Note: the PDK is modified. The flow below ran on IHP SG13G2 with a modified .lib file, in which the cells' delays, pin capacitances and power were randomly rescaled. The results are therefore not those of the original IHP SG13G2. The other PDK files (.lef, .gds, wire RC) are unchanged.

$ cat config.mk
export PLATFORM = ihp-sg13g2
export DESIGN_NAME = bpsk_demod_param
export DESIGN_NICKNAME = d
export VERILOG_FILES = /design/src/rtl/bpsk_demod_param.sv
export SDC_FILE = /design/constraint.sdc
export NUM_CORES = 1
export LEC_CHECK = 0
export ABC_CLOCK_PERIOD_IN_PS = 5400
export BUFFER_PORTS_ARGS = -buffer_cell sg13g2_buf_2
export CORE_MARGIN = 25
export CORE_UTILIZATION = 50
export DETAILED_ROUTE_END_ITERATION = 6
export GPL_ROUTABILITY_DRIVEN = 0
export LIB_FILES = /design/modified/sg13g2_stdcell_typ_1p20V_25C.lib
export PLACE_DENSITY = 0.66
export SLEW_MARGIN = 20
export SYNTH_ARGS = -nofsm -noshare
export SYNTH_HDL_FRONTEND = slang
export SYNTH_SLANG_ARGS = --single-unit
$ cat constraint.sdc
create_clock -name clock -period 5.4 [get_ports clock]
set_clock_uncertainty 0.15 [all_clocks]
set_input_delay 0.54 -clock clock [delete_from_list [all_inputs] [get_ports clock]]
set_output_delay 0.54 -clock clock [all_outputs]
set_load 0.005 [all_outputs]
$ cat src/rtl/bpsk_demod_param.sv
// Integrate-and-dump BPSK correlator: accumulates sample*reference over one symbol,
// then presents the decided bit (optionally differentially decoded) on a valid/ready output.
module bpsk_demod_param #(
  parameter int unsigned DATA_WIDTH         = 8,
  parameter int unsigned REF_WIDTH          = 8,
  parameter int unsigned SAMPLES_PER_SYMBOL = 16,
  parameter int unsigned ACC_WIDTH          = DATA_WIDTH + REF_WIDTH + $clog2(SAMPLES_PER_SYMBOL),
  parameter int unsigned ERASE_THRESH       = 0,
  parameter bit          DIFFERENTIAL       = 1'b0,
  localparam int unsigned PhW               = $clog2(SAMPLES_PER_SYMBOL)
) (
  input  logic                  clock,
  input  logic                  reset,
  input  logic [DATA_WIDTH-1:0] sample,
  input  logic                  sample_valid,
  input  logic [REF_WIDTH-1:0]  ref_amp,
  output logic [PhW-1:0]        phase,
  input  logic                  resync,
  output logic                  bit_out,
  output logic                  erasure,
  output logic                  out_valid,
  input  logic                  out_ready,
  output logic                  overrun
);

  localparam int unsigned ProdW = DATA_WIDTH + REF_WIDTH;
  localparam logic [ACC_WIDTH:0] ThreshW = (ACC_WIDTH + 1)'(ERASE_THRESH);
  localparam logic [PhW-1:0] LastPhase = PhW'(SAMPLES_PER_SYMBOL - 1);

  logic signed [ProdW-1:0]     prod;
  logic signed [ACC_WIDTH-1:0] prod_ext, total;
  logic signed [ACC_WIDTH-1:0] acc_q, acc_d;
  logic [ACC_WIDTH:0]          total_ext, mag;
  logic [PhW-1:0]              phase_q, phase_d;
  logic                        bit_q, bit_d, era_q, era_d, prev_q, prev_d;
  logic                        valid_q, valid_d, overrun_q, overrun_d;
  logic                        decision;

  assign prod     = $signed(sample) * $signed(ref_amp);
  assign prod_ext = {{(ACC_WIDTH - ProdW){prod[ProdW-1]}}, prod};
  assign total    = acc_q + prod_ext;
  assign decision = total[ACC_WIDTH-1];

  // Magnitude taken one bit wider so the most-negative sum cannot wrap.
  assign total_ext = {total[ACC_WIDTH-1], total};
  assign mag       = total_ext[ACC_WIDTH] ? (~total_ext + (ACC_WIDTH + 1)'(1)) : total_ext;

  always_comb begin
    phase_d   = phase_q;
    acc_d     = acc_q;
    bit_d     = bit_q;
    era_d     = era_q;
    prev_d    = prev_q;
    valid_d   = valid_q & ~out_ready;
    overrun_d = overrun_q;
    if (resync) begin
      phase_d = '0;
      acc_d   = '0;
    end else if (sample_valid) begin
      if (phase_q == LastPhase) begin
        phase_d = '0;
        acc_d   = '0;
        bit_d   = DIFFERENTIAL ? (decision ^ prev_q) : decision;
        prev_d  = decision;
        era_d   = (mag < ThreshW);
        valid_d = 1'b1;
        if (valid_q && !out_ready) overrun_d = 1'b1;
      end else begin
        phase_d = phase_q + PhW'(1);
        acc_d   = total;
      end
    end
  end

  always_ff @(posedge clock) begin
    if (reset) begin
      phase_q   <= '0;
      acc_q     <= '0;
      bit_q     <= 1'b0;
      era_q     <= 1'b0;
      prev_q    <= 1'b0;
      valid_q   <= 1'b0;
      overrun_q <= 1'b0;
    end else begin
      phase_q   <= phase_d;
      acc_q     <= acc_d;
      bit_q     <= bit_d;
      era_q     <= era_d;
      prev_q    <= prev_d;
      valid_q   <= valid_d;
      overrun_q <= overrun_d;
    end
  end

  assign phase     = phase_q;
  assign bit_out   = bit_q;
  assign erasure   = era_q;
  assign out_valid = valid_q;
  assign overrun   = overrun_q;

endmodule
$ cat ihp-sg13g2_excerpts/config.mk
# Some lines of ihp-sg13g2/config.mk
# A value set with ?= is a default, which the design's own settings replace.
export DONT_USE_CELLS += \
sg13g2_lgcp_1 \
sg13g2_sighold \
sg13g2_slgcp_1 \
sg13g2_dfrbp_2
export CORE_MARGIN ?= 17.5
export PLACE_DENSITY ?= 0.65
export MIN_ROUTING_LAYER    ?= Metal2
export MAX_ROUTING_LAYER    ?= Metal5
$ cat ihp-sg13g2_excerpts/tech.lef
# Some lines of ihp-sg13g2/lef/sg13g2_tech.lef
LAYER Metal2
  TYPE ROUTING ;
  DIRECTION VERTICAL ;
  PITCH 0.48 ;
  WIDTH 0.20 ;
END Metal2
LAYER Metal3
  TYPE ROUTING ;
  DIRECTION HORIZONTAL ;
  PITCH 0.42 ;
  WIDTH 0.20 ;
END Metal3
LAYER Metal4
  TYPE ROUTING ;
  DIRECTION VERTICAL ;
  PITCH 0.48 ;
  WIDTH 0.20 ;
END Metal4
LAYER Metal5
  TYPE ROUTING ;
  DIRECTION HORIZONTAL ;
  PITCH 0.42 ;
  WIDTH 0.20 ;
END Metal5
# Some lines of ihp-sg13g2/lef/sg13g2_stdcell.lef
SITE CoreSite
  CLASS CORE ;
  SIZE 0.48 BY 3.78 ;
END CoreSite
$ cat ihp-sg13g2_excerpts/setRC.tcl
# Some lines of ihp-sg13g2/setRC.tcl
# Resistance in kohm and capacitance in pF, per um of wire. Final timing uses extracted values instead.
set_layer_rc -layer Metal2 -resistance 2.53519E-03 -capacitance 1.69121E-04
set_layer_rc -layer Metal3 -resistance 1.54329E-03 -capacitance 1.82832E-04
set_layer_rc -layer Metal4 -resistance 6.31424E-04 -capacitance 1.66454E-04
set_layer_rc -layer Metal5 -resistance 6.84051E-04 -capacitance 8.57431E-05
set_wire_rc -signal -resistance 2.07259E-03 -capacitance 1.73072E-04
set_wire_rc -clock -resistance 2.48603E-03 -capacitance 1.44812E-04
$ cat ihp-sg13g2_excerpts/modified/cells.lib
/* Modified .lib (not the original IHP SG13G2 values) */
/* An excerpt, not the whole library; the values are the modified ones that the flow read. It holds,
   for a selection of cell families, the type with the most total area after synthesis of run 1. It
   also covers part of the worst setup path after synthesis of run 1. Delay tables are given for
   some arcs of that path, cut to the rows and columns near its slews and loads. Of an arc's
   conditions, only those that set its delay on the path are kept. The other tables are samples, cut
   to their first index points. Other cells, attributes and tables are omitted. */
/* /design/modified/sg13g2_stdcell_typ_1p20V_25C.lib (modified) */
library (sg13g2_stdcell_typ_1p20V_25C) {
  delay_model : table_lookup;
  capacitive_load_unit (1,pf);
  leakage_power_unit : "1pW";
  time_unit : "1ns";
  voltage_unit : "1V";
  nom_voltage : 1.2;
  power_lut_template (POWER_7x7ds1) {
    variable_1 : input_transition_time;
    variable_2 : total_output_net_capacitance;
  }
  lu_table_template (TIMING_DELAY_7x7ds1) {
    variable_1 : input_net_transition;
    variable_2 : total_output_net_capacitance;
  }
  power_lut_template (passive_POWER_7x1ds1) {
    variable_1 : input_transition_time;
  }
  cell (sg13g2_a21o_1) {
    area : 12.7008;
    pin (X) {
      direction : "output";
      function : "((A1*A2)+B1)";
      timing () {
        related_pin : "A1";
        timing_sense : positive_unate;
        timing_type : combinational;
        when : "!B1";
        cell_fall (TIMING_DELAY_7x7ds1) {
          index_1 ("0.0966, 0.174, 0.3294");
          index_2 ("0.001, 0.0234");
          values ( \
            "0.126791, 0.193679", \
            "0.147683, 0.216404", \
            "0.178104, 0.25063" \
          );
        }
      }
    }
    pin (A1) {
      direction : "input";
      capacitance : 0.00304369;
    }
    pin (A2) {
      direction : "input";
      capacitance : 0.00314422;
    }
    pin (B1) {
      direction : "input";
      capacitance : 0.00294743;
    }
  }
  cell (sg13g2_a21oi_1) {
    area : 9.072;
    cell_leakage_power : 267.876;
    pin (Y) {
      direction : "output";
      function : "!((A1*A2)+B1)";
    }
    pin (A1) {
      direction : "input";
      capacitance : 0.00337559;
    }
    pin (A2) {
      direction : "input";
      capacitance : 0.00341543;
    }
    pin (B1) {
      direction : "input";
      capacitance : 0.00322368;
    }
  }
  cell (sg13g2_and2_1) {
    area : 9.072;
    cell_leakage_power : 399.069;
    pin (X) {
      direction : "output";
      function : "(A*B)";
      timing () {
        related_pin : "A";
        timing_sense : positive_unate;
        timing_type : combinational;
        cell_rise (TIMING_DELAY_7x7ds1) {
          index_1 ("0.0186, 0.0966");
          index_2 ("0.001, 0.0234, 0.039");
          values ( \
            "0.0490601, 0.0999607, 0.132301", \
            "0.0728805, 0.124501, 0.156785" \
          );
        }
      }
    }
    pin (A) {
      direction : "input";
      capacitance : 0.00269511;
    }
    pin (B) {
      direction : "input";
      capacitance : 0.00268829;
    }
  }
  cell (sg13g2_buf_1) {
    area : 7.2576;
    cell_leakage_power : 193.055;
    pin (X) {
      direction : "output";
      function : "A";
    }
    pin (A) {
      direction : "input";
      capacitance : 0.0024671;
    }
  }
  cell (sg13g2_buf_4) {
    area : 14.5152;
    pin (X) {
      direction : "output";
      function : "A";
      timing () {
        related_pin : "A";
        timing_sense : positive_unate;
        timing_type : combinational;
        cell_rise (TIMING_DELAY_7x7ds1) {
          index_1 ("0.0186, 0.0966");
          index_2 ("0.001, 0.0936");
          values ( \
            "0.0446435, 0.0922774", \
            "0.0709141, 0.119293" \
          );
        }
      }
    }
    pin (A) {
      direction : "input";
      capacitance : 0.00403534;
    }
  }
  cell (sg13g2_dfrbpq_1) {
    area : 48.9888;
    cell_leakage_power : 1031.24;
    pin (Q) {
      direction : "output";
      function : "IQ";
      timing () {
        related_pin : "CLK";
        timing_sense : non_unate;
        timing_type : rising_edge;
        cell_rise (TIMING_DELAY_7x7ds1) {
          index_1 ("0.0186, 0.0966");
          index_2 ("0.001, 0.0234, 0.039");
          values ( \
            "0.146933, 0.208263, 0.24898", \
            "0.18225, 0.24412, 0.284946" \
          );
        }
      }
    }
    pin (CLK) {
      direction : "input";
      capacitance : 0.00268659;
      internal_power () {
        rise_power (passive_POWER_7x1ds1) {
          index_1 ("0.0186, 0.0966, 0.174");
          values ( \
            "0.00872697, 0.0084218, 0.00844265" \
          );
        }
      }
    }
    pin (D) {
      direction : "input";
      capacitance : 0.00137703;
    }
    pin (RESET_B) {
      direction : "input";
      capacitance : 0.00493406;
    }
    ff (IQ,IQN) {
      clear : "RESET_B'";
      clocked_on : "CLK";
      next_state : "D";
    }
  }
  cell (sg13g2_inv_1) {
    area : 5.4432;
    cell_leakage_power : 88.8345;
    pin (Y) {
      direction : "output";
      function : "!(A)";
      timing () {
        related_pin : "A";
        timing_sense : negative_unate;
        timing_type : combinational;
        cell_rise (TIMING_DELAY_7x7ds1) {
          index_1 ("0.0186, 0.0966, 0.174");
          index_2 ("0.001, 0.0234");
          values ( \
            "0.0199478, 0.08235", \
            "0.0386384, 0.123558", \
            "0.0479755, 0.156199" \
          );
        }
      }
    }
    pin (A) {
      direction : "input";
      capacitance : 0.00312552;
    }
  }
  cell (sg13g2_mux2_1) {
    area : 18.144;
    cell_leakage_power : 596.14;
    pin (X) {
      direction : "output";
      function : "(!S*A0)+(S*A1)";
    }
    pin (A0) {
      direction : "input";
      capacitance : 0.00280836;
    }
    pin (A1) {
      direction : "input";
      capacitance : 0.00291346;
    }
    pin (S) {
      direction : "input";
      capacitance : 0.00510081;
    }
  }
  cell (sg13g2_mux2_2) {
    area : 19.9584;
    pin (X) {
      direction : "output";
      function : "(!S*A0)+(S*A1)";
      timing () {
        related_pin : "A0";
        timing_sense : positive_unate;
        timing_type : combinational;
        cell_fall (TIMING_DELAY_7x7ds1) {
          index_1 ("0.0186, 0.0966");
          index_2 ("0.001, 0.0468");
          values ( \
            "0.125558, 0.22001", \
            "0.161135, 0.255832" \
          );
        }
      }
    }
    pin (A0) {
      direction : "input";
      capacitance : 0.0027998;
    }
    pin (A1) {
      direction : "input";
      capacitance : 0.00290402;
    }
    pin (S) {
      direction : "input";
      capacitance : 0.0050926;
    }
  }
  cell (sg13g2_nand2_1) {
    area : 7.2576;
    cell_leakage_power : 130.805;
    pin (Y) {
      direction : "output";
      function : "!(A*B)";
    }
    pin (A) {
      direction : "input";
      capacitance : 0.00357855;
    }
    pin (B) {
      direction : "input";
      capacitance : 0.00369287;
    }
  }
  cell (sg13g2_nand2_2) {
    area : 10.8864;
    pin (Y) {
      direction : "output";
      function : "!(A*B)";
      timing () {
        related_pin : "B";
        timing_sense : negative_unate;
        timing_type : combinational;
        cell_fall (TIMING_DELAY_7x7ds1) {
          index_1 ("0.0186, 0.0966, 0.174, 0.3294");
          index_2 ("0.001, 0.0468");
          values ( \
            "0.0358876, 0.142508", \
            "0.0613704, 0.182064", \
            "0.0756771, 0.215822", \
            "0.0935583, 0.271246" \
          );
        }
      }
    }
    pin (A) {
      direction : "input";
      capacitance : 0.00693361;
    }
    pin (B) {
      direction : "input";
      capacitance : 0.00708428;
    }
  }
  cell (sg13g2_nand3b_1) {
    area : 12.7008;
    pin (Y) {
      direction : "output";
      function : "!(!A_N*B*C)";
      timing () {
        related_pin : "C";
        timing_sense : negative_unate;
        timing_type : combinational;
        cell_fall (TIMING_DELAY_7x7ds1) {
          index_1 ("0.0186, 0.0966");
          index_2 ("0.001, 0.0234");
          values ( \
            "0.0644511, 0.210053", \
            "0.0911872, 0.242838" \
          );
        }
      }
    }
    pin (A_N) {
      direction : "input";
      capacitance : 0.00275597;
    }
    pin (B) {
      direction : "input";
      capacitance : 0.00368663;
    }
    pin (C) {
      direction : "input";
      capacitance : 0.0037074;
    }
  }
  cell (sg13g2_nor2_1) {
    area : 7.2576;
    cell_leakage_power : 162.53;
    pin (Y) {
      direction : "output";
      function : "!(A+B)";
      timing () {
        related_pin : "A";
        timing_sense : negative_unate;
        timing_type : combinational;
        cell_rise (TIMING_DELAY_7x7ds1) {
          index_1 ("0.0186, 0.0966, 0.174");
          index_2 ("0.001, 0.0234, 0.039");
          values ( \
            "0.0302025, 0.1245, 0.189141", \
            "0.0472396, 0.146909, 0.211767", \
            "0.056497, 0.166461, 0.232147" \
          );
        }
      }
    }
    pin (A) {
      direction : "input";
      capacitance : 0.00352719;
    }
    pin (B) {
      direction : "input";
      capacitance : 0.00338611;
    }
  }
  cell (sg13g2_o21ai_1) {
    area : 9.072;
    cell_leakage_power : 254.546;
    pin (Y) {
      direction : "output";
      function : "!((A1+A2)*B1)";
      timing () {
        related_pin : "A1";
        timing_sense : negative_unate;
        timing_type : combinational;
        cell_rise (TIMING_DELAY_7x7ds1) {
          index_1 ("0.0186, 0.0966");
          index_2 ("0.001, 0.0234");
          values ( \
            "0.0487943, 0.163248", \
            "0.0696043, 0.186903" \
          );
        }
      }
      internal_power () {
        related_pin : "B1";
        rise_power (POWER_7x7ds1) {
          index_1 ("0.0186, 0.0966, 0.174");
          index_2 ("0.001, 0.0234");
          values ( \
            "0.0014327, 0.00186716", \
            "0.00130295, 0.00166749", \
            "0.00142839, 0.00154511" \
          );
        }
      }
    }
    pin (A1) {
      direction : "input";
      capacitance : 0.00387728;
    }
    pin (A2) {
      direction : "input";
      capacitance : 0.00384169;
    }
    pin (B1) {
      direction : "input";
      capacitance : 0.00369107;
    }
  }
  cell (sg13g2_or2_1) {
    area : 9.072;
    cell_leakage_power : 261.961;
    pin (X) {
      direction : "output";
      function : "(A+B)";
    }
    pin (A) {
      direction : "input";
      capacitance : 0.00264156;
    }
    pin (B) {
      direction : "input";
      capacitance : 0.00245792;
    }
  }
  cell (sg13g2_or3_1) {
    area : 12.7008;
    pin (X) {
      direction : "output";
      function : "(A+B+C)";
      timing () {
        related_pin : "A";
        timing_sense : positive_unate;
        timing_type : combinational;
        cell_fall (TIMING_DELAY_7x7ds1) {
          index_1 ("0.0186, 0.0966");
          index_2 ("0.001, 0.0234, 0.039");
          values ( \
            "0.0771197, 0.120587, 0.142554", \
            "0.0927843, 0.136342, 0.158515" \
          );
        }
      }
    }
    pin (A) {
      direction : "input";
      capacitance : 0.00277583;
    }
    pin (B) {
      direction : "input";
      capacitance : 0.00270456;
    }
    pin (C) {
      direction : "input";
      capacitance : 0.0025713;
    }
  }
  cell (sg13g2_tiehi) {
    area : 7.2576;
    cell_leakage_power : 165.488;
    pin (L_HI) {
      direction : "output";
      function : "1";
    }
  }
  cell (sg13g2_xnor2_1) {
    area : 14.5152;
    cell_leakage_power : 264.883;
    pin (Y) {
      direction : "output";
      function : "!(A^B)";
      internal_power () {
        related_pin : "B";
        rise_power (POWER_7x7ds1) {
          index_1 ("0.0186, 0.0966");
          index_2 ("0.001, 0.0234, 0.039");
          values ( \
            "0.00859103, 0.00855533, 0.00836042", \
            "0.00822687, 0.00839713, 0.00835575" \
          );
        }
      }
    }
    pin (A) {
      direction : "input";
      capacitance : 0.00528448;
    }
    pin (B) {
      direction : "input";
      capacitance : 0.00478301;
    }
  }
  cell (sg13g2_xor2_1) {
    area : 14.5152;
    pin (X) {
      direction : "output";
      function : "(A^B)";
      timing () {
        related_pin : "A";
        timing_sense : positive_unate;
        timing_type : combinational;
        when : "!B";
        cell_rise (TIMING_DELAY_7x7ds1) {
          index_1 ("0.174, 0.3294, 0.6408");
          index_2 ("0.001, 0.0234");
          values ( \
            "0.125595, 0.250141", \
            "0.160114, 0.283975", \
            "0.209448, 0.334919" \
          );
        }
      }
    }
    pin (A) {
      direction : "input";
      capacitance : 0.00540055;
    }
    pin (B) {
      direction : "input";
      capacitance : 0.00482747;
    }
  }
}
The following results are with the modified .lib, not the original.
## Word-level counts from Yosys, hierarchy flattened

Index checks and enable logic that the tools add are counted.
W data, S select, Z words.

- $add $sub $neg: 2
- $mul: 1
- Equality and inequality tests: 1
- Muxes and demuxes: 5
- Bitwise logic cells: 3
- Reduce and logical (&&, ||, !) cells: 5

Operator list:

| cell | count |
|---|---|
| $add A20 B16 Y20 | 1 |
| $mux W20 | 1 |
| $mul A8 B8 Y16 | 1 |
| $add A4 B1 Y4 const B | 1 |
| $eq A4 B4 Y1 const B | 1 |
| $mux W4 | 1 |
| $reduce_and A4 Y1 | 1 |
| $mux W1 | 3 |
| $reduce_and A3 Y1 | 1 |
| $not A1 Y1 | 2 |
| $reduce_or A2 Y1 | 1 |
| $and A1 B1 Y1 | 1 |
| $logic_and A1 B1 Y1 | 1 |
| $logic_not A1 Y1 | 1 |

- Flip-flop bits (word level): 27
- Input bits: 21
- Output and inout bits: 8
- Logic and storage cells: 22

## Logic depth before layout (Yosys ltp)

Gate-level depths: netlist of run 1.

- Depth after elaboration: 5
- Gate-level depth with buffers: 20
- Depth with buffers taken out: 16

## Worst setup path after synthesis of run 1

Ideal clock, no wire load.

- Kind: input -> register
- Start point: input ref_amp[1]
- End point: register acc_q[19]
- Setup time: 0.115 ns
- Arrival: 2.751 ns
- Required time: 5.135 ns
- Setup slack: 2.384 ns
- Cell stages on the path: 17
- Buffers on the path: 1
- Cell sequence: buf_4 -> xor2_1 -> nand2_2 -> mux2_2 -> xnor2_1 -> xor2_1 -> xnor2_1 -> xnor2_1 -> xnor2_1 -> xor2_1 -> a21oi_1 -> mux2_1 -> or3_1 -> nand3b_1 -> nand3b_1 -> a21o_1 -> nand3_1

- Cells in the longest elaborated chain, start to end: 3

RTL lines:

| element | RTL line | source |
|---|---|---|
| start: declaration | 16 | `input logic [REF_WIDTH-1:0] ref_amp,` |
| $mul A8 B8 Y16 | 39 | `assign prod = $signed(sample) * $signed(ref_amp);` |
| $add A20 B16 Y20 | 41 | `assign total = acc_q + prod_ext;` |
| $mux W20 | 60 | `if (phase_q == LastPhase) begin` |
| end signal: assignment | 78 | `acc_q <= '0;` |
| end signal: assignment | 86 | `acc_q <= acc_d;` |
| end: declaration | 32 | `logic signed [ACC_WIDTH-1:0] acc_q, acc_d;` |

No other way between the ends.
A chain may end at the register's enable or synchronous reset.

## Worst setup path after layout of run 1

- Start point: input ref_amp[3]
- End point: register acc_q[19]

Same word-level chain as after synthesis.

## The excerpt's cells in the synthesized netlist of run 1

Cells by type:

| library cell | count | area of all instances (µm²) |
|---|---|---|
| xnor2_1 | 140 | 2,032.1 |
| dfrbpq_1 | 27 | 1,322.7 |
| o21ai_1 | 107 | 970.7 |
| nand2_1 | 122 | 885.4 |
| a21oi_1 | 71 | 644.1 |
| xor2_1 | 43 | 624.2 |
| nor2_1 | 85 | 616.9 |
| a21o_1 | 26 | 330.2 |
| buf_1 | 42 | 304.8 |
| mux2_1 | 13 | 235.9 |
| and2_1 | 23 | 208.7 |
| inv_1 | 37 | 201.4 |
| or2_1 | 17 | 154.2 |
| buf_4 | 8 | 116.1 |
| or3_1 | 7 | 88.9 |
| nand3b_1 | 4 | 50.8 |
| nand2_2 | 4 | 43.5 |
| mux2_2 | 1 | 20.0 |
| tiehi | 1 | 7.3 |
| other types (15) | 199 | 2,069.0 |
| all cells | 977 | 10,926.9 |

## Worst setup path after synthesis of run 1, arc by arc

Ideal clock, no wire load.

- Kind: input -> register
- Arrival at the input port: 0.5400 ns

Arc by arc:

| library cell | pins | transitions | input slew (ns) | load (pF) | cell delay (ns) | arrival at the output (ns) |
|---|---|---|---|---|---|---|
| buf_4 | A->X | rise->rise | 0.0000 | 0.0350 | 0.0558 | 0.5958 |
| xor2_1 | B->X | rise->rise | 0.0320 | 0.0112 | 0.1307 | 0.7265 |
| nand2_2 | B->Y | rise->fall | 0.1128 | 0.0238 | 0.1265 | 0.8530 |
| mux2_2 | A0->X | fall->fall | 0.0951 | 0.0158 | 0.1910 | 1.0440 |
| xnor2_1 | A->Y | fall->rise | 0.0602 | 0.0194 | 0.1687 | 1.2127 |
| xor2_1 | A->X | rise->rise | 0.1783 | 0.0053 | 0.1505 | 1.3632 |
| xnor2_1 | A->Y | rise->rise | 0.0798 | 0.0126 | 0.1376 | 1.5008 |
| xnor2_1 | A->Y | rise->rise | 0.1309 | 0.0048 | 0.1176 | 1.6184 |
| xnor2_1 | B->Y | rise->rise | 0.0750 | 0.0200 | 0.1742 | 1.7927 |
| xor2_1 | A->X | rise->rise | 0.1868 | 0.0211 | 0.2403 | 2.0330 |
| a21oi_1 | A2->Y | rise->fall | 0.1964 | 0.0029 | 0.1095 | 2.1425 |
| mux2_1 | A1->X | fall->fall | 0.0612 | 0.0028 | 0.1286 | 2.2711 |
| or3_1 | A->X | fall->fall | 0.0380 | 0.0098 | 0.0981 | 2.3692 |
| nand3b_1 | B->Y | fall->rise | 0.0318 | 0.0039 | 0.0454 | 2.4146 |
| nand3b_1 | C->Y | rise->fall | 0.0462 | 0.0134 | 0.1558 | 2.5704 |
| a21o_1 | A1->X | fall->fall | 0.1473 | 0.0035 | 0.1482 | 2.7186 |
| nand3_1 | A->Y | fall->rise | 0.0314 | 0.0014 | 0.0327 | 2.7513 |

- Arrival: 2.7513 ns
- Required time: 5.1354 ns
- Setup slack: 2.3841 ns

The following results are with the modified .lib, not the original.
==> results of run 1 <==
## worst max-delay path, stage by stage
cell      delay (ns)
buf_2           0.04
buf_1           0.10
buf_1           0.11
buf_1           0.12
nand2_1         0.09
xnor2_1         0.11
xnor2_1         0.19
xnor2_1         0.23
xor2_1          0.15
xnor2_1         0.19
xnor2_1         0.17
a221oi_1        0.26
nor2_1          0.13
nor3_1          0.11
a21o_1          0.10
o21ai_1         0.11
o21ai_1         0.09
nand3b_1        0.24
a21o_1          0.17
nand3_1         0.04
## registers in the layout, indices dropped and copies added, names as in the netlist
signal and count:
acc_q 20, phase 4, bit_out 1, out_valid 1, overrun 1
## path summary, 6_finish.rpt
kind | end | cells past startpoint | slack [ns]
worst max-delay path | acc_q[19]$_SDFFE_PP0P_ | 20 | 1.91
worst min-delay path | acc_q[18]$_SDFFE_PP0P_ | 2 | 0.12
worst max register to register | acc_q[19]$_SDFFE_PP0P_ | 16 | 2.50
worst min register to register | acc_q[18]$_SDFFE_PP0P_ | 2 | 0.12
## routing by layer
metal	global-route usage (%)	wire (um)
Metal4	0	477
Metal2	19.3	12100
Metal5	0	0
Metal3	10.9	8750
## layout by cell type (no fill, tap or decap), drive strengths merged
| cell type | n |
|---|---|
| and2 | 23 |
| xor2 | 43 |
| buf | 92 |
| dfrbpq | 27 |
| xnor2 | 140 |
| or4 | 2 |
| a21oi | 71 |
| nor3 | 23 |
| nand3 | 26 |
| a221oi | 19 |
| tiehi | 27 |
| nor2 | 85 |
| nand4 | 20 |
| nand2b | 28 |
| nor2b | 15 |
| inv | 37 |
| tielo | 1 |
| or3 | 7 |
| a22oi | 33 |
| o21ai | 107 |
| nor4 | 4 |
| nand3b | 4 |
| nand2 | 126 |
| or2 | 17 |
| and3 | 4 |
| mux2 | 14 |
| and4 | 1 |
| a21o | 26 |
## logic make-up after synthesis
family | after synthesis | synth area share, %
other | 2 | 0.133
buffers and inverters | 110 | 7.74
AND/OR/NAND/NOR | 385 | 29.8
flip-flops | 27 | 12.1
XOR/XNOR | 183 | 24.3
AO/OA/AOI/OAI | 256 | 23.6
multiplexers | 14 | 2.34
## final cells by class
class / instances / share of cell area, %
Multi-Input combinational cell: 838 / 77.6
Sequential cell: 27 / 11.7
Timing Repair Buffer: 86 / 5.97
Tie cell: 28 / 1.80
Inverter: 37 / 1.79
Clock buffer: 6 / 1.13
## power groups by stage
stage          sequential (W)  clock, W  combinational (W)
3_3_place_gp         0.000287         0            0.00146
3_5_place_dp         0.000287         0            0.00147
6_report             0.000286  0.000142            0.00149
4_1_cts              0.000286  0.000144            0.00148
5_1_grt              0.000290  0.000150            0.00165
2_1_floorplan        0.000261         0            0.00127
## per-stage QoR
step                hold WS, ns  power [W]
global placement          0.123    0.00175
floorplan                 0.110    0.00153
detailed placement        0.124    0.00175
CTS                       0.130    0.00191
finish                    0.124    0.00191
global route              0.143    0.00209
==> out/metrics.cfg, run 1 <==
[run_status]
status = complete, no violations

[clock_tree]
htree_levels = 2
cts-root-buf = buf_8
cts_resized = 0
cts_tree = done
clk_path_buf_depth = 2
cts_made_buffers = 5
cts_setup_buffers = 0
insertion_delay_ns = 0.09
ctsHoldBuffers = 0
cts.clk_slew.worst_paths_ns = 0.02
cts.sinks = 27

[yosys]
ys_ff_latch = 27
yosys.area.top_type_share_pct = 18.6
synthTopCellsByCount = xnor2_1 (140), nand2_1 (122), o21ai_1 (107)
synth_area_um2 = 10900
synth_top_area_cell = xnor2_1
syn_inst = 977
synth-seq-area-share_pct = 12.1
netlist_top_cells_area = xnor2_1 (19%), dfrbpq_1 (12%), o21ai_1 (8.9%)
synth-main-ff-cell = dfrbpq_1
syn_avg_cell_area_um2 = 11.2
ys_types = 34
yosysMostFrequentCell = xnor2_1
yosysWarnings = 1

[critical_path]
critPathArrivalTime_ns = 3.32
cp_max_fo = 8
timing.rr.start = acc_q[11]$_SDFFE_PP0P_
start_kind = input port
cp-end-kind = flip-flop
cp.required_ns = 5.22
crit_type = input port to flip-flop
crit_start = ref_amp[3]

[drt]
drtPass1Iterations = 5
via_per_inst = 6.20
wl_um = 21300
antenna_left = 0
drc_errors = 0
vias = 6336
drt_iter0_markers = 353
drt-wirelength-per-cell_um = 20.8

[grt]
grt_pass1_wl_um = 35600
first_global_vias = 6119
grt_antenna_before_repair = 0
gr-total-overflow = 0
grt_max_degree = 9
grt_usage_pct = 7.34

[place]
dpl.hpwl_um = 17800
place_area_um2 = 11100
dp_cells = 1016
portBuffers = 27
dp_slack_ns = 1.85

[min_path]
hold_class = flip-flop to flip-flop
hp-start = acc_q[18]$_SDFFE_PP0P_

[cells_and_area]
stdcell_area_um2 = 11300
drive_gt1_share_pct = 3.91
n_antenna_cell = 0
nNetsFinal = 1044
stdcell_count = 1022
fin_util_pct = 53.3
regArea_um2 = 1320
n_fill_cell = 1348
area_growth_pct = 3.15
multiInputGateArea_um2 = 8750

[power]
intPower_w = 0.000951
pwr-share-clk_pct = 7.4
p_switching_w = 0.000960
power.share.sequential_pct = 14.9
combPwrFrac_pct = 77.7
ir_drop_uv = 11500
power.density_nw_per_um2 = 170
leakage_nw = 1690
p_sw_share_pct = 50.2

[sta]
final.period_utilization_pct = 64.7
maxSlewHeadroom_pct = 82.8
hold_viol = 0
tns_ns = 0
finalSetupViolCount = 0
post-route-min-period_ns = 3.49
drv_slew = 0
grt_setup_unrepaired = no
worst_pin_slew_ns = 0.432
fmax_mhz = 286
drv_fanout = 0
layout_setup_ws_ns = 1.91

[floorplanning]
core_um2 = 21200
initial_utilization_pct = 51.6
die_w_um = 198
taps = 0
rows = 38
die_h_um = 198
fp.dieArea_um2 = 39100
ioPinCount = 29

[flow_run]
maxCapViolations = 0

(Power assumes the default switching activity.)
==> run 2: changes to the inputs <==
--- a/config.mk
+++ b/config.mk
@@ -5,14 +5,15 @@
 export SDC_FILE = /design/constraint.sdc
 export NUM_CORES = 1
 export LEC_CHECK = 0
-export ABC_CLOCK_PERIOD_IN_PS = 5400
+export ABC_AREA = 1
+export ABC_CLOCK_PERIOD_IN_PS = 3080
 export BUFFER_PORTS_ARGS = -buffer_cell sg13g2_buf_2
 export CORE_MARGIN = 25
 export CORE_UTILIZATION = 50
 export DETAILED_ROUTE_END_ITERATION = 6
 export GPL_ROUTABILITY_DRIVEN = 0
 export LIB_FILES = /design/modified/sg13g2_stdcell_typ_1p20V_25C.lib
-export PLACE_DENSITY = 0.66
+export PLACE_DENSITY = 0.69
 export SLEW_MARGIN = 20
 export SYNTH_ARGS = -nofsm -noshare
 export SYNTH_HDL_FRONTEND = slang
==> constraint.sdc (replaced) <==
create_clock -name clock -period 3.08 [get_ports clock]
set_clock_uncertainty 0.15 [all_clocks]
set_input_delay 0.308 -clock clock [delete_from_list [all_inputs] [get_ports clock]]
set_output_delay 0.308 -clock clock [all_outputs]
set_load 0.005 [all_outputs]
The following results are with the modified .lib, not the original.
==> run 2 against run 1 <==
Net effect: first-iteration DRC count fell by 45%; total power rose by 89%; utilization fell by 0.11 points; largest power group unchanged.
==> out/metrics.cfg, run 2 <==
[yosys]
yosysMostFrequentCell = nor2_1
yosysWarnings = 1
yosys.area.top_type_share_pct = 14.4
synth_area_um2 = 9290
ys_types = 33
synth-seq-area-share_pct = 14.2
synth-main-ff-cell = dfrbpq_1
synthTopCellsByCount = nor2_1 (184), inv_1 (91), nand2_1 (91)
synth_top_area_cell = nor2_1
syn_avg_cell_area_um2 = 10.7
ys_ff_latch = 27
netlist_top_cells_area = nor2_1 (14%), dfrbpq_1 (14%), xnor2_1 (14%)
syn_inst = 865

[floorplanning]
initial_utilization_pct = 51.7
die_h_um = 186
fp.dieArea_um2 = 34700
ioPinCount = 29
rows = 35
die_w_um = 186
core_um2 = 18000
taps = 0

[place]
dpl.hpwl_um = 13500
place_area_um2 = 9470
dp_slack_ns = 0.217
portBuffers = 27

[grt]
grt_pass1_wl_um = 26900
first_global_vias = 5024
grt_max_degree = 9
grt_usage_pct = 6.33
grt_antenna_before_repair = 0
gr-total-overflow = 0

[cells_and_area]
n_antenna_cell = 0
final_cell_mix = nor2_1 (184), nand2_1 (91), inv_1 (91)
stdcell_area_um2 = 9550
regMostFlops = acc_q
nNetsFinal = 935
final_common_cell = nor2_1
area_growth_pct = 2.85
largest_reg_flops = 20
drive_gt1_share_pct = 12.8

[clock_tree]
cts_tree = done
ctsHoldBuffers = 0
insertion_delay_ns = 0.12
cts_setup_buffers = 0
cts.clk_slew.worst_paths_ns = 0.03
htree_levels = 2
clk_path_buf_depth = 2
cts.sinks = 27
cts_made_buffers = 5
cts-root-buf = buf_4
cts_resized = 0

[min_path]
hold_class = flip-flop to flip-flop

[critical_path]
crit_type = input port to flip-flop
cp-end-kind = flip-flop
start_kind = input port
cp_max_fo = 8
critPathArrivalTime_ns = 2.60
cp.required_ns = 2.94

[sta]
finalSetupViolCount = 0
fmax_mhz = 364
final.period_utilization_pct = 89.1
post-route-min-period_ns = 2.74
tns_ns = 0
worst_pin_slew_ns = 0.339
drv_fanout = 0
grt_setup_unrepaired = no
layout_setup_ws_ns = 0.336
hold_viol = 0
maxSlewHeadroom_pct = 86.5
drv_slew = 0

[power]
ir_drop_uv = 12300
leakage_nw = 1420
power_w = 0.00361
power.density_nw_per_um2 = 378

[flow_run]
maxCapViolations = 0

[drt]
vias = 4775
wl_um = 15500
drt-wirelength-per-cell_um = 17.0
antenna_left = 0
drtPass1Iterations = 6
drt_iter0_markers = 193
drc_errors = 0
via_per_inst = 5.23

[run_status]
status = complete, no violations

run 2: kinds of logic (layout without fill, tap and decap cells):
family / count (synthesis) / count (layout) / share of synthesized area, %
buffers and inverters: 129 / 151 / 10.6
AOI/OAI and AO/OA: 110 / 110 / 11.3
other: 2 / 28 / 0.156
DFF: 27 / 27 / 14.2
xor gates and xnor gates: 140 / 140 / 21.9
and+or+nand+nor: 457 / 457 / 41.7
run 2: critical path: stages:
cell and delay [ns]:
buf_2 0.06, nand2_1 0.12, o21ai_1 0.30, buf_1 0.16
xor2_1 0.15, xnor2_1 0.13, xor2_1 0.16, xor2_1 0.16
xor2_1 0.14, and2_1 0.09, a21o_1 0.10, xor2_1 0.14
nor2b_1 0.13, nor2_1 0.05, and2_1 0.05, nor2b_2 0.06
nor2b_2 0.05, nor2b_2 0.03, nor2_1 0.05, nor2b_2 0.03
nor3_1 0.08, nor2b_2 0.04, nor2b_2 0.02
run 2: area by class of cell:
class                           instances  area (um2)
Tie cell                               28         203
Sequential cell                        27        1320
Timing Repair Buffer                   39         332
Fill cell                            1185        8420
Clock buffer                            6        81.6
Inverter                              106         651
Multi-Input combinational cell        707        6960
run 2: final timing paths:
kind / to / cells after the start / from / slack, ns
max: acc_q[19]$_SDFFE_PP0P_ / 23 / ref_amp[0] / 0.34
min reg2reg: acc_q[0]$_SDFFE_PP0P_ / 2 / acc_q[0]$_SDFFE_PP0P_ / 0.13
min: acc_q[0]$_SDFFE_PP0P_ / 2 / acc_q[0]$_SDFFE_PP0P_ / 0.13
max reg2reg: acc_q[19]$_SDFFE_PP0P_ / 36 / acc_q[5]$_SDFFE_PP0P_ / 0.63
run 2: where the power goes:
group | total, W | internal, W | switching [W]
Clock | 0.000157 | 0.0000837 | 0.0000725
Sequential | 0.000499 | 0.000454 | 0.0000450
Combinational | 0.00295 | 0.00130 | 0.00165
run 2: metal layers:
layer   vias up  routed length (um)  GRT usage, %
Metal5        -                   0             0
Metal4        0                 128             0
Metal3       30                6620          10.1
Metal2     2000                8790          15.8
Metal1     2745                   -             -
run 2: through the flow:
step	hold WS, ns	std cells	util (%)
finish	0.132	913	53.1
floorplan	0.107	891	-
global route	0.130	913	53.1
global placement	0.123	907	52.7
CTS	0.132	913	53.1
detailed placement	0.122	907	52.7
==> run 3: changes to the inputs <==
--- a/config.mk
+++ b/config.mk
@@ -5,7 +5,6 @@
 export SDC_FILE = /design/constraint.sdc
 export NUM_CORES = 1
 export LEC_CHECK = 0
-export ABC_AREA = 1
 export ABC_CLOCK_PERIOD_IN_PS = 3080
 export BUFFER_PORTS_ARGS = -buffer_cell sg13g2_buf_2
 export CORE_MARGIN = 25
The following results are with the modified .lib, not the original.
==> run 3 against run 2 <==
Net effect: non-clock buffer count rose by 84; clock power rose by 58%; sequential share of layout area down 2.4 points; utilization rose by 1.4 points; critical path type unchanged; largest cell class unchanged; highest routed layer unchanged.
==> out/metrics.cfg, run 3 (same netlist as run 1, synthesis figures left out) <==
[clock_tree]
cts_resized = 0
ctsHoldBuffers = 0
clk_path_buf_depth = 2
cts.clk_slew.worst_paths_ns = 0.02
cts_tree = done
insertion_delay_ns = 0.09
htree_levels = 2
cts.sinks = 27
cts_setup_buffers = 0
cts-root-buf = buf_8
cts_made_buffers = 5

[grt]
grt_pass1_wl_um = 36600
gr-total-overflow = 0
grt_usage_pct = 7.62
use_metal3_pct = 10.8
metal4_usage_pct = 0.170
grt_max_degree = 9
grt_use_metal2_pct = 20.7
gr-max-usage-layer = Metal2
grt_antenna_before_repair = 0
first_global_vias = 6177

[drt]
drt-wirelength-per-cell_um = 20.9
drt_iter0_markers = 343
vias = 6456
drtPass1Iterations = 4
antenna_left = 0
drc_errors = 0
via_per_inst = 6.10
wl_um = 22100

[sta]
drv_fanout = 0
grt_setup_unrepaired = no
drv_slew = 0
whs_ns = 0.144
hold_viol = 0
fmax_mhz = 349
final.period_utilization_pct = 92.9
layout_setup_ws_ns = 0.219
finalSetupViolCount = 0
tns_ns = 0
post-route-min-period_ns = 2.86
maxSlewHeadroom_pct = 89.6
worst_pin_slew_ns = 0.262

[critical_path]
crit_type = input port to flip-flop
start_kind = input port
cp.required_ns = 2.90
r2r_cells = 16
cp_max_fo = 7
r2r_setup_slack_ns = 0.39
worst_r2r_endpoint = acc_q[18]$_SDFFE_PP0P_
critPathArrivalTime_ns = 2.68
cp-end-kind = flip-flop
timing.rr.start = acc_q[11]$_SDFFE_PP0P_

[cells_and_area]
regArea_um2 = 1320
largest_reg_flops = 20
final_cell_mix = xnor2_1 (140), nand2_1 (122), o21ai_1 (107)
multiInputGateArea_um2 = 8750
nNetsFinal = 1081
n_fill_cell = 1338
final_common_cell = xnor2_1
n_antenna_cell = 0
stdcell_count = 1059
regMostFlops = acc_q
drive_gt1_share_pct = 4.53
area_growth_pct = 5.74

[place]
dp_cells = 1046
dpl.hpwl_um = 18700
portBuffers = 27
dp_slack_ns = 0.0670

[floorplanning]
initial_utilization_pct = 51.6
ioPinCount = 29
die_w_um = 198
die_h_um = 198
taps = 0
fp.dieArea_um2 = 39100
core_um2 = 21200
rows = 38

[power]
ir_drop_uv = 13200
leakage_nw = 1650
power.density_nw_per_um2 = 297
power_w = 0.00343

[min_path]
hp-start = acc_q[18]$_SDFFE_PP0P_
min_delay_worst_endpoint = acc_q[18]$_SDFFE_PP0P_
hold_depth = 2
hold_class = flip-flop to flip-flop

[flow_run]
maxCapViolations = 0

[run_status]
status = complete, no violations

run 3: changes by cell type in the layout (fill, tap and decap cells not counted), moves of 25 or more:
cell | previous run | this run
nor2_2 | 31 | 0
buf_1 | 12 | 88
o21ai_1 | 66 | 107
a21oi_1 | 24 | 71
nor2_1 | 184 | 85
nand2_1 | 91 | 122
inv_1 | 91 | 37
nand3_1 | 1 | 26
xnor2_1 | 90 | 140
run 3: cell type report:
type / count / area share [%]
clock buffers: 6 / 1.10
repair buffers: 123 / 8.27
tie cells: 28 / 1.76
inverters: 37 / 1.74
multi-input cells: 838 / 75.7
flip-flops and latches: 27 / 11.4
run 3: worst max-delay path, stage by stage:
cell and delay [ns]:
buf_2 0.07, xnor2_1 0.20, nand2_1 0.10, mux2_2 0.18, xnor2_1 0.12, xor2_1 0.14, xnor2_1 0.19, xnor2_1 0.14
xnor2_1 0.21, xor2_1 0.27, mux2_1 0.23, o21ai_1 0.10, nand3_1 0.09, nor3_1 0.12, o21ai_1 0.08, xnor2_1 0.09
o21ai_1 0.07
run 3: worst max path at each step:
stage                          start                     end  slack [ns]
final                     ref_amp[0]  acc_q[18]$_SDFFE_PP0P_        0.22
after global routing       sample[6]  acc_q[18]$_SDFFE_PP0P_       0.007
after CTS                 ref_amp[1]  acc_q[19]$_SDFFE_PP0P_        0.16
after detailed placement  ref_amp[1]  acc_q[19]$_SDFFE_PP0P_        0.07
after global placement    ref_amp[2]    bit_out$_SDFFE_PP0P_        0.09
after floorplan           ref_amp[1]  acc_q[19]$_SDFFE_PP0P_        0.30
run 3: metrics by stage:
stage	instance area, um2	utilization [%]
final	11600	54.6
after global routing	11600	54.6
after CTS	11500	54.3
after detailed placement	11400	53.7
after global placement	11400	53.7
after floorplan	11100	-
run 3: where the power goes:
group / switching [W] / internal, W
Sequential: 0.0000630 / 0.000442
Clock: 0.0000867 / 0.000159
Combinational: 0.00155 / 0.00113
Total: 0.00170 / 0.00173
run 3: layer usage:
metal   wire length, um  up-vias
Metal5                0        -
Metal4              926        0
Metal3             8650      141
Metal2            12600     2856
Metal1                -     3459
